<file path="config.mk">
export PLATFORM = ihp-sg13g2
export DESIGN_NAME = wbu_txarb
export DESIGN_NICKNAME = d
export VERILOG_FILES = /design/src/rtl/wbufifo.sv /design/src/rtl/wbu_txarb.sv
export SDC_FILE = /design/constraint.sdc
export NUM_CORES = 1
export LEC_CHECK = 0
export ABC_AREA = 1
export CAP_MARGIN = 20
export CORE_AREA = 25 25 435 438
export DETAILED_ROUTE_END_ITERATION = 7
export DIE_AREA = 0 0 460 463
export DONT_BUFFER_PORTS = 1
export GPL_ROUTABILITY_DRIVEN = 0
export HOLD_SLACK_MARGIN = 0.1
export MAX_ROUTING_LAYER = Metal4
export PLACE_DENSITY_LB_ADDON = 0.08
export SKIP_CTS_REPAIR_TIMING = 1
export SYNTH_ARGS = -nofsm -noshare
export SYNTH_HDL_FRONTEND = slang
export SYNTH_SLANG_ARGS = --single-unit
</file>
<file path="constraint.sdc">
create_clock -name i_clk -period 1.9 [get_ports i_clk]
set_input_delay 0.19 -clock i_clk [delete_from_list [all_inputs] [get_ports i_clk]]
set_output_delay 0.19 -clock i_clk [all_outputs]
set_load 0.005 [all_outputs]
</file>
<file path="src/rtl/wbufifo.sv">
// wbufifo: synchronous FIFO of 2^LGFLEN words; a write while full is dropped (o_err pulses)
// unless a read frees a slot in the same cycle.
module wbufifo #(
    parameter int BW = 8,
    parameter int LGFLEN = 6
) (
    input  logic          i_clk,
    input  logic          i_rst,
    input  logic          i_wr,
    input  logic [BW-1:0] i_data,
    input  logic          i_rd,
    output logic [BW-1:0] o_data,
    output logic          o_empty_n,
    output logic          o_full,
    output logic          o_err
);
    logic [BW-1:0] mem_q [0:(1<<LGFLEN)-1];
    logic [LGFLEN:0] wr_ptr_q, wr_ptr_d, rd_ptr_q, rd_ptr_d;
    logic err_q, err_d, do_wr, do_rd;
    assign o_empty_n = wr_ptr_q != rd_ptr_q;
    assign o_full = (wr_ptr_q[LGFLEN] != rd_ptr_q[LGFLEN])
                 && (wr_ptr_q[LGFLEN-1:0] == rd_ptr_q[LGFLEN-1:0]);
    assign do_rd = i_rd && o_empty_n;
    assign do_wr = i_wr && (!o_full || do_rd);
    assign o_data = mem_q[rd_ptr_q[LGFLEN-1:0]];
    assign o_err = err_q;
    always_comb begin
        wr_ptr_d = wr_ptr_q + (LGFLEN+1)'(do_wr);
        rd_ptr_d = rd_ptr_q + (LGFLEN+1)'(do_rd);
        err_d = i_wr && !do_wr;
    end
    always_ff @(posedge i_clk) begin
        if (i_rst) begin
            wr_ptr_q <= '0;
            rd_ptr_q <= '0;
            err_q <= 1'b0;
        end else begin
            wr_ptr_q <= wr_ptr_d;
            rd_ptr_q <= rd_ptr_d;
            err_q <= err_d;
        end
    end
    // Storage needs no reset: the pointers define what is valid.
    always_ff @(posedge i_clk) begin
        if (do_wr) mem_q[wr_ptr_q[LGFLEN-1:0]] <= i_data;
    end
endmodule

</file>
<file path="src/rtl/wbu_txarb.sv">
// wbu_txarb: arbitrates one UART transmitter between the bus-output byte stream and a
// console FIFO, granting whole lines per source with an idle timeout and a console byte cap.
module wbu_txarb #(
    parameter int CON_LGFIFO = 6,
    parameter int IDLE_TIMEOUT = 16,
    parameter int CON_MAX = 64
) (
    input  logic       i_clk,
    input  logic       i_rst,
    input  logic       i_bus_stb,
    input  logic [7:0] i_bus_char,
    output logic       o_bus_busy,
    input  logic       i_con_stb,
    input  logic [7:0] i_con_char,
    output logic       o_con_full,
    output logic       o_con_err,
    output logic       o_tx_stb,
    output logic [7:0] o_tx_char,
    input  logic       i_tx_busy
);
    localparam logic [1:0] S_IDLE = 2'd0, S_BUS = 2'd1, S_CON = 2'd2;
    localparam logic [7:0] NEWLINE = 8'h0a;
    localparam int IW = $clog2(IDLE_TIMEOUT + 1);
    localparam int CW = $clog2(CON_MAX + 1);
    logic [1:0] state_q, state_d;
    logic [IW-1:0] idle_cnt_q, idle_cnt_d;
    logic [CW-1:0] con_cnt_q, con_cnt_d;
    logic tx_stb_q, tx_stb_d;
    logic [7:0] tx_char_q, tx_char_d, fifo_data;
    logic load_ok, bus_acc, con_pop, fifo_ne;
    assign load_ok = !tx_stb_q || !i_tx_busy;
    assign o_bus_busy = i_rst || !(state_q == S_BUS && load_ok);
    assign bus_acc = i_bus_stb && !o_bus_busy;
    assign con_pop = !i_rst && state_q == S_CON && load_ok && fifo_ne;
    assign o_tx_stb = tx_stb_q;
    assign o_tx_char = tx_char_q;
    wbufifo #(8, CON_LGFIFO) u_fifo (
        .i_clk(i_clk),
        .i_rst(i_rst),
        .i_wr(i_con_stb),
        .i_data(i_con_char),
        .i_rd(con_pop),
        .o_data(fifo_data),
        .o_empty_n(fifo_ne),
        .o_full(o_con_full),
        .o_err(o_con_err)
    );
    always_comb begin
        state_d = state_q;
        idle_cnt_d = '0;
        con_cnt_d = con_cnt_q;
        tx_stb_d = load_ok ? (bus_acc || con_pop) : tx_stb_q;
        tx_char_d = bus_acc ? i_bus_char : con_pop ? fifo_data : tx_char_q;
        if (state_q == S_IDLE) begin
            con_cnt_d = '0;
            state_d = i_bus_stb ? S_BUS : fifo_ne ? S_CON : S_IDLE;
        end else if (state_q == S_BUS) begin
            idle_cnt_d = i_bus_stb ? '0 : idle_cnt_q + 1'b1;
            if ((bus_acc && i_bus_char == NEWLINE) || idle_cnt_d == IW'(IDLE_TIMEOUT))
                state_d = S_IDLE;
        end else begin
            if (con_pop && con_cnt_q != CW'(CON_MAX)) con_cnt_d = con_cnt_q + 1'b1;
            // An empty FIFO ends the grant one cycle after its last pop.
            if ((con_pop && fifo_data == NEWLINE) || !fifo_ne
                || (con_cnt_d == CW'(CON_MAX) && i_bus_stb))
                state_d = S_IDLE;
        end
    end
    always_ff @(posedge i_clk) begin
        if (i_rst) begin
            state_q <= S_IDLE;
            idle_cnt_q <= '0;
            con_cnt_q <= '0;
            tx_stb_q <= 1'b0;
            tx_char_q <= 8'h00;
        end else begin
            state_q <= state_d;
            idle_cnt_q <= idle_cnt_d;
            con_cnt_q <= con_cnt_d;
            tx_stb_q <= tx_stb_d;
            tx_char_q <= tx_char_d;
        end
    end
endmodule

</file>
### Yosys cells after proc, flatten, opt, wreduce, memory -nomap -nowiden

Memories as Yosys holds them, arrays and structs flattened. A register that Yosys moved wholly into a read port is not among the register bits.
Index checks and enable logic that the tools add are counted.

| cells by class | value |
|---|---|
| add/subtract/negate cells | 4 |
| equality and inequality tests | 11 |
| bitwise logic cells | 1 |
| mux-type cells | 15 |
| reduce and logical (&&, ||, !) cells | 34 |

Operators with widths:

| kind | number |
|---|---|
| 7-bit 2-to-1 mux | 3 |
| 8-bit by 4-bit == test with 1-bit output (second input constant) | 2 |
| 8-bit 2-to-1 mux | 2 |
| 7-bit by 1-bit adder with 7-bit output | 2 |
| 1-bit logical AND | 13 |
| 2-bit 2-to-1 mux | 6 |
| 1-bit zero test | 8 |
| 7-bit by 1-bit adder with 7-bit output (second input constant) | 1 |
| 7-bit == test (second input constant) | 1 |
| 1-bit logical OR | 7 |
| 7-bit != test | 1 |
| 7-bit != test (second input constant) | 1 |
| 6-bit == test | 1 |
| 6-bit 2-to-1 mux | 1 |
| 5-bit by 1-bit adder with 5-bit output (second input constant) | 1 |
| 5-bit == test (second input constant) | 1 |
| 5-bit 2-to-1 mux | 1 |
| 3-bit by 2-bit != test with 1-bit output (second input constant) | 1 |
| 3-bit nonzero test | 1 |
| 3-bit OR reduction | 1 |
| 2-bit by 1-bit == test with 1-bit output (second input constant) | 1 |
| 2-bit == test (second input constant) | 1 |
| 2-bit zero test | 1 |
| 1-bit 2-to-1 mux | 2 |
| other kinds (5) | 5 |

| storage, ports and cells | value |
|---|---|
| logic and storage cells | 74 |
| memories kept | 1 |
| bits of input ports | 21 |
| bits in writable memories | 512 |
| output and inout bits | 12 |
| register bits after elaboration | 38 |

Memory list:

| memory | words | width | rd ports | clocked after Yosys merged registers in | wr ports | line | source |
|---|---|---|---|---|---|---|---|
| u_fifo.mem_q | 64 | 8 | 1 | 1 | 1 | wbufifo.sv:17 | `logic [BW-1:0] mem_q [0:(1<<LGFLEN)-1];` |

### Longest topological paths before layout

| depth | value |
|---|---|
| depth in word-level cells | 14 |
| mapped depth | 21 |
| mapped depth without buffers | 18 |

### Hierarchy

A second synthesis with hierarchy kept.

| second synthesis, totals | value |
|---|---|
| cell total of the unflattened synthesis | 3166 |
| area total of the unflattened synthesis | 52825.4 sq um |

By module, submodules not included:

| module | cells an instance | times used | area each (sq um) |
|---|---|---|---|
| wbufifo | 3017 | 1 | 50621.2 |
| wbu_txarb | 149 | 1 | 2204.3 |

### Least setup slack after synthesis

Ideal clock, no wire load.

| timing path | value |
|---|---|
| kind | reg2reg |
| start point | register u_fifo.rd_ptr_q[0] |
| end point | register state_q[0] |
| period minus slack after synthesis | 1569 ps |
| library setup time | 118 ps |
| path buffers | 4 |
| path slack | 331 ps |
| arrival | 1451 ps |
| cell stages (with the launch flop) | 20 |
| cell sequence | dfrbpq_1 > buf_4 > inv_1 > buf_8 > buf_8 > buf_2 > nor3_1 > nand3b_1 > nand3_1 > nand3_1 > nor2b_1 > nor2_1 > nand2_1 > nor2b_1 > nor2b_1 > nor2b_1 > nand2_2 > nand2_2 > nand2_2 > nor2b_2 |

| between the ends | value |
|---|---|
| word-level cells in the longest chain between the ends | 11 |
| elaborated cells on any way between the ends | 14 |

Ends and longest elaborated chain:

| element | line | source |
|---|---|---|
| from (decl) | wbufifo.sv:18 | `logic [LGFLEN:0] wr_ptr_q, wr_ptr_d, rd_ptr_q, rd_ptr_d;` |
| from (signal assigned) | wbufifo.sv:39 | `rd_ptr_q <= rd_ptr_d;` |
| 7-bit != test (*) | wbufifo.sv:20 | `assign o_empty_n = wr_ptr_q != rd_ptr_q;` |
| 1-bit logical AND | wbu_txarb.sv:34 | `assign con_pop = !i_rst && state_q == S_CON && load_ok && fifo_ne;` |
| 1-bit logical AND | wbu_txarb.sv:62 | `if (con_pop && con_cnt_q != CW'(CON_MAX)) con_cnt_d = con_cnt_q + 1'b1;` |
| 7-bit 2-to-1 mux | wbu_txarb.sv:62 |  |
| 7-bit 2-to-1 mux | wbu_txarb.sv:57 | `end else if (state_q == S_BUS) begin` |
| 7-bit 2-to-1 mux | wbu_txarb.sv:54 | `if (state_q == S_IDLE) begin` |
| 7-bit == test | wbu_txarb.sv:65 | `\|\| (con_cnt_d == CW'(CON_MAX) && i_bus_stb))` |
| 1-bit logical AND | wbu_txarb.sv:65 |  |
| 1-bit logical OR (*) | wbu_txarb.sv:65 |  |
| 3-bit nonzero test (no line) (*) | - |  |
| 2-bit AND reduction (no line) (*) | - |  |
| to (signal assigned) | wbu_txarb.sv:77 | `state_q <= state_d;` |
| to (decl) | wbu_txarb.sv:25 | `logic [1:0] state_q, state_d;` |

Every way passes the cells marked *; elsewhere a longest branch is shown, timed or not. The select of a mux whose other input is x is not followed.
A chain may end at the register's enable or synchronous reset.

### Final worst setup path

| timing path | value |
|---|---|
| start point | input i_rst |
| end point | memory u_fifo.mem_q[28][2] |

| between the ends | value |
|---|---|
| word-level cells in the longest chain between the ends | 9 |

Ends and longest elaborated chain:

| element | line | source |
|---|---|---|
| from (decl) | wbu_txarb.sv:9 | `input logic i_rst,` |
| 1-bit zero test | wbu_txarb.sv:34 |  |
| 1-bit logical AND (3 in a row) | wbu_txarb.sv:34 |  |
| 1-bit logical AND | wbufifo.sv:23 | `assign do_rd = i_rd && o_empty_n;` |
| 1-bit logical OR | wbufifo.sv:24 | `assign do_wr = i_wr && (!o_full \|\| do_rd);` |
| 1-bit logical AND | wbufifo.sv:24 |  |
| 1-bit 2-to-1 mux | wbufifo.sv:45 | `if (do_wr) mem_q[wr_ptr_q[LGFLEN-1:0]] <= i_data;` |
| 1-bit 2-to-1 mux (implied by the code) | wbufifo.sv:45 |  |
| to (decl) | wbufifo.sv:17 |  |

No other way between the ends.

==> impl_metrics.tcl <==
set metrics [dict create \
    postPlaceCellArea_sq_um 59100 \
    syn-mean-instance-area_sq_um 15.3 \
    synthDominantCellAreaShare_pct 53.7 \
    clk_pin_slew_ps 20 \
    synth_seq_cells 550 \
    timing.critical_path.to_type "flip-flop" \
    setup_slack_ps -248 \
    floorplan.initialDensity_pct 30.0 \
    hold_path_end "u_fifo.mem_q[44][6]" \
    grt_usage_pct 10.3 \
    slew_violations 0 \
    timing.final.crit_period_ps 2150 \
    setup.worst_path.class "primary input to flip-flop" \
    vias_per_cell 5.40 \
    core_area_sq_um 167000 \
    tritoncts "built" \
    post-dp-hpwl_um 94300 \
    status "finished with violations" \
    synth_ff_type "sg13g2_dfrbpq_1" \
    netlist_instances 3276 \
    critical_path_peak_fanout 21 \
    fmax_mhz 466 \
    total_leakage_power_nw 6730 \
    multiInputGateArea_sq_um 19300 \
    grt_pass1_wl_um 181000 \
    n_tap_cell 0 \
    rows 108 \
    design.portCount 33 \
    fanout_violations 2 \
    whs_ps 186 \
    relative_slew_margins_pct 77.4 \
    max_slew.worst_pin.slew_ps 566 \
    layout-area-overhead-vs-synth_pct 30.7 \
    ant_nets 0 \
    chipHeight_um 463 \
    hold-path-cell-count 2 \
    worstPathRequired_ps 2140 \
    fp.dieW_um 460 \
    vias 23300 \
    final-setup-viol-count 518 \
    r2r_end "state_q[0]" \
    rrSetupSlack_ps -160 \
    synth_sequential_area_ratio_pct 53.7 \
    number_of_global_route_vias_before_repair 24500 \
    grt_remaining_overflow 0 \
    clock_path_buffers 3 \
    grt_antenna_before_repair 1 \
    worstHoldPathType "primary input to flip-flop" \
    clkSinkCount 550 \
    vdd.ir_drop.worst_uv 14800 \
    wire_per_inst_um 28.9 \
    dr.first_iter.drc_count 999 \
    route.layer.metal2.wl_um 61300 \
    post_synth_instance_area_sq_um 50100 \
    synthTopCellsByArea "sg13g2_dfrbpq_1, sg13g2_nand2_1, sg13g2_o21ai_1, sg13g2_nand3_1, sg13g2_nand2b_1" \
    routed_wire_length_on_metal4_um 1070 \
    port_buffers 0 \
    hold_start "i_con_char[6]" \
    netlist-cell-type-count 31 \
    final.fill_count 10600 \
    remaining_drc_errors 0 \
    cts_htree_levels 4 \
    synth_commonest_cells "sg13g2_nand2_1, sg13g2_o21ai_1, sg13g2_dfrbpq_1" \
    metal3_wirelength_um 62300 \
    detailedRoute.firstPassIterationCount 4 \
    numCtsBuffers 86 \
    rsz0062_at_grt "true" \
    insertedDiodeCount 0 \
    worstRegToRegCells 19 \
    max_cap_violations 0 \
    route.final.wire_length_um 125000 \
    clock_latency_ps 360 \
    critPathArrivalTime_ps 2390 \
    fp.dieArea_sq_um 213000 \
    cellPowerDensity_nw_per_um2 436 \
    clock_skew_ps 31.5 \
    violations_in_the_final_reports "max-fanout violations, negative setup slack" \
    library_cell_used_as_clock_root_buffer "sg13g2_buf_16" \
    reg2reg_from "u_fifo.rd_ptr_q[2]" \
    grt_start_max_net_pins 24 \
    final_layout_size_suffix_gt1_share_pct 14.9 \
    worst_setup_path_start_kind "primary input" \
    timing_hold_violations_final 0 \
    seq_area_sq_um 26900 \
    layout_worst_path_cycle_share_pct 113 \
    post-route-cell-area_sq_um 65500 \
    fin_nets 4319 \
    count_of_synthesis_stage_warnings_from_yosys 1 \
    yosysMostFrequentCell "sg13g2_nand2_1" \
    netlist.top_cell.by_area "sg13g2_dfrbpq_1" \
]
-- cell type report --
| cell class | instances | share of cell area (%) |
|---|---|---|
| sequential | 550 | 41.1 |
| multi-input combinational | 2256 | 29.5 |
| timing repair buffer | 711 | 15.3 |
| clock buffer | 97 | 6.71 |
| tie | 550 | 6.09 |
| inverter | 143 | 1.26 |
| clock inverter | 1 | 0.0111 |
-- kinds of logic after synthesis --
group	after synthesis	synth area share, %
compound gates	711	12.9
xor+xnor	10	0.290
buf+inv	469	8.39
simple gates	1535	24.7
other cells	1	0.0145
flops	550	53.7
-- critical path, cell delays in order --
cell and delay, ps:
sg13g2_dlygate4sd3_1 690, sg13g2_inv_8 100, sg13g2_nand3_1 90, sg13g2_nor2_1 110
sg13g2_nand2b_2 130, sg13g2_nand2_2 80, sg13g2_buf_2 90, sg13g2_inv_2 30
sg13g2_nand2_2 110, sg13g2_nor3_2 160, sg13g2_buf_8 140, sg13g2_buf_8 80
sg13g2_buf_8 60, sg13g2_nand2_2 70, sg13g2_buf_4 100, sg13g2_buf_8 80
sg13g2_nand2_1 30, sg13g2_o21ai_1 40
-- how the worst max path moves through the flow --
stage / start / slack, ps / end
2_1_floorplan: u_fifo.rd_ptr_q[0] / 330 / state_q[0]
3_3_place_gp: u_fifo.rd_ptr_q[0] / -310 / state_q[0]
4_1_cts: u_fifo.rd_ptr_q[2] / -740 / state_q[0]
3_5_place_dp: u_fifo.rd_ptr_q[2] / -730 / state_q[0]
6_report: i_rst / -250 / u_fifo.mem_q[28][2]
5_1_grt: u_fifo.rd_ptr_q[2] / -310 / state_q[0]
-- layout by cell type (no fill, tap or decap), types with 3 or more instances in the layout --
| cell | synthesis | final |
|---|---|---|
| sg13g2_inv_2 | 5 | 10 |
| sg13g2_buf_4 | 66 | 101 |
| sg13g2_nor2_1 | 102 | 98 |
| sg13g2_nor3_1 | 40 | 32 |
| sg13g2_buf_1 | 96 | 278 |
| sg13g2_dfrbpq_1 | 550 | 548 |
| sg13g2_tiehi | 1 | 550 |
| sg13g2_nor3_2 | 0 | 8 |
| sg13g2_nand2_1 | 843 | 767 |
| sg13g2_inv_1 | 134 | 130 |
| sg13g2_buf_16 | 0 | 118 |
| sg13g2_nand2b_1 | 153 | 152 |
| sg13g2_nand3_1 | 331 | 331 |
| sg13g2_a21oi_1 | 110 | 110 |
| sg13g2_inv_4 | 3 | 3 |
| sg13g2_nand2_2 | 9 | 85 |
| sg13g2_buf_2 | 147 | 113 |
| sg13g2_nor2b_1 | 13 | 10 |
| sg13g2_o21ai_1 | 590 | 590 |
| sg13g2_xnor2_1 | 9 | 9 |
| sg13g2_nand4_1 | 4 | 4 |
| sg13g2_nor2_2 | 9 | 13 |
| sg13g2_dlygate4sd3_1 | 0 | 16 |
| sg13g2_nand3b_1 | 27 | 27 |
| sg13g2_buf_8 | 17 | 182 |
| sg13g2_nor2b_2 | 1 | 4 |
| sg13g2_a22oi_1 | 8 | 8 |
-- power breakdown --
| group | switching, mW | internal, mW |
|---|---|---|
| logic | 0.713 | 0.423 |
| clock network | 3.81 | 7.41 |
| registers | 0.113 | 16.1 |
| total | 4.63 | 23.9 |
-- sequential cells by signal, indices dropped and copies added (netlist names) --
| name | flops |
|---|---|
| u_fifo.mem_q | 512 |
| o_tx_char | 8 |
| con_cnt_q | 7 |
| u_fifo.rd_ptr_q | 7 |
| u_fifo.wr_ptr_q | 7 |
| idle_cnt_q | 5 |
| state_q | 2 |
| o_tx_stb | 1 |
| u_fifo.o_err | 1 |
-- through the flow --
step	setup TNS (ps)	power, mW	setup WS [ps]	cells	util (%)
floorplan	0	16.9	331	3825	-
global placement	-57200	17.4	-312	4143	35.3
detailed placement	-252430	17.4	-727	4147	35.3
CTS	-246470	28.7	-741	4245	38.0
global route	-90660	29.4	-308	4308	39.2
finish	-62440	28.6	-248	4308	39.2
-- metal layers --
layer / up-vias / GRT usage (%) / share of wire, %
Metal1: 12700 / - / -
Metal5: - / - / 0
Metal2: 10400 / 16.0 / 49
Metal3: 163 / 14.0 / 50
Metal4: 0 / 0.0136 / 0.85
Note: power is estimated with default switching activity, not from simulation.
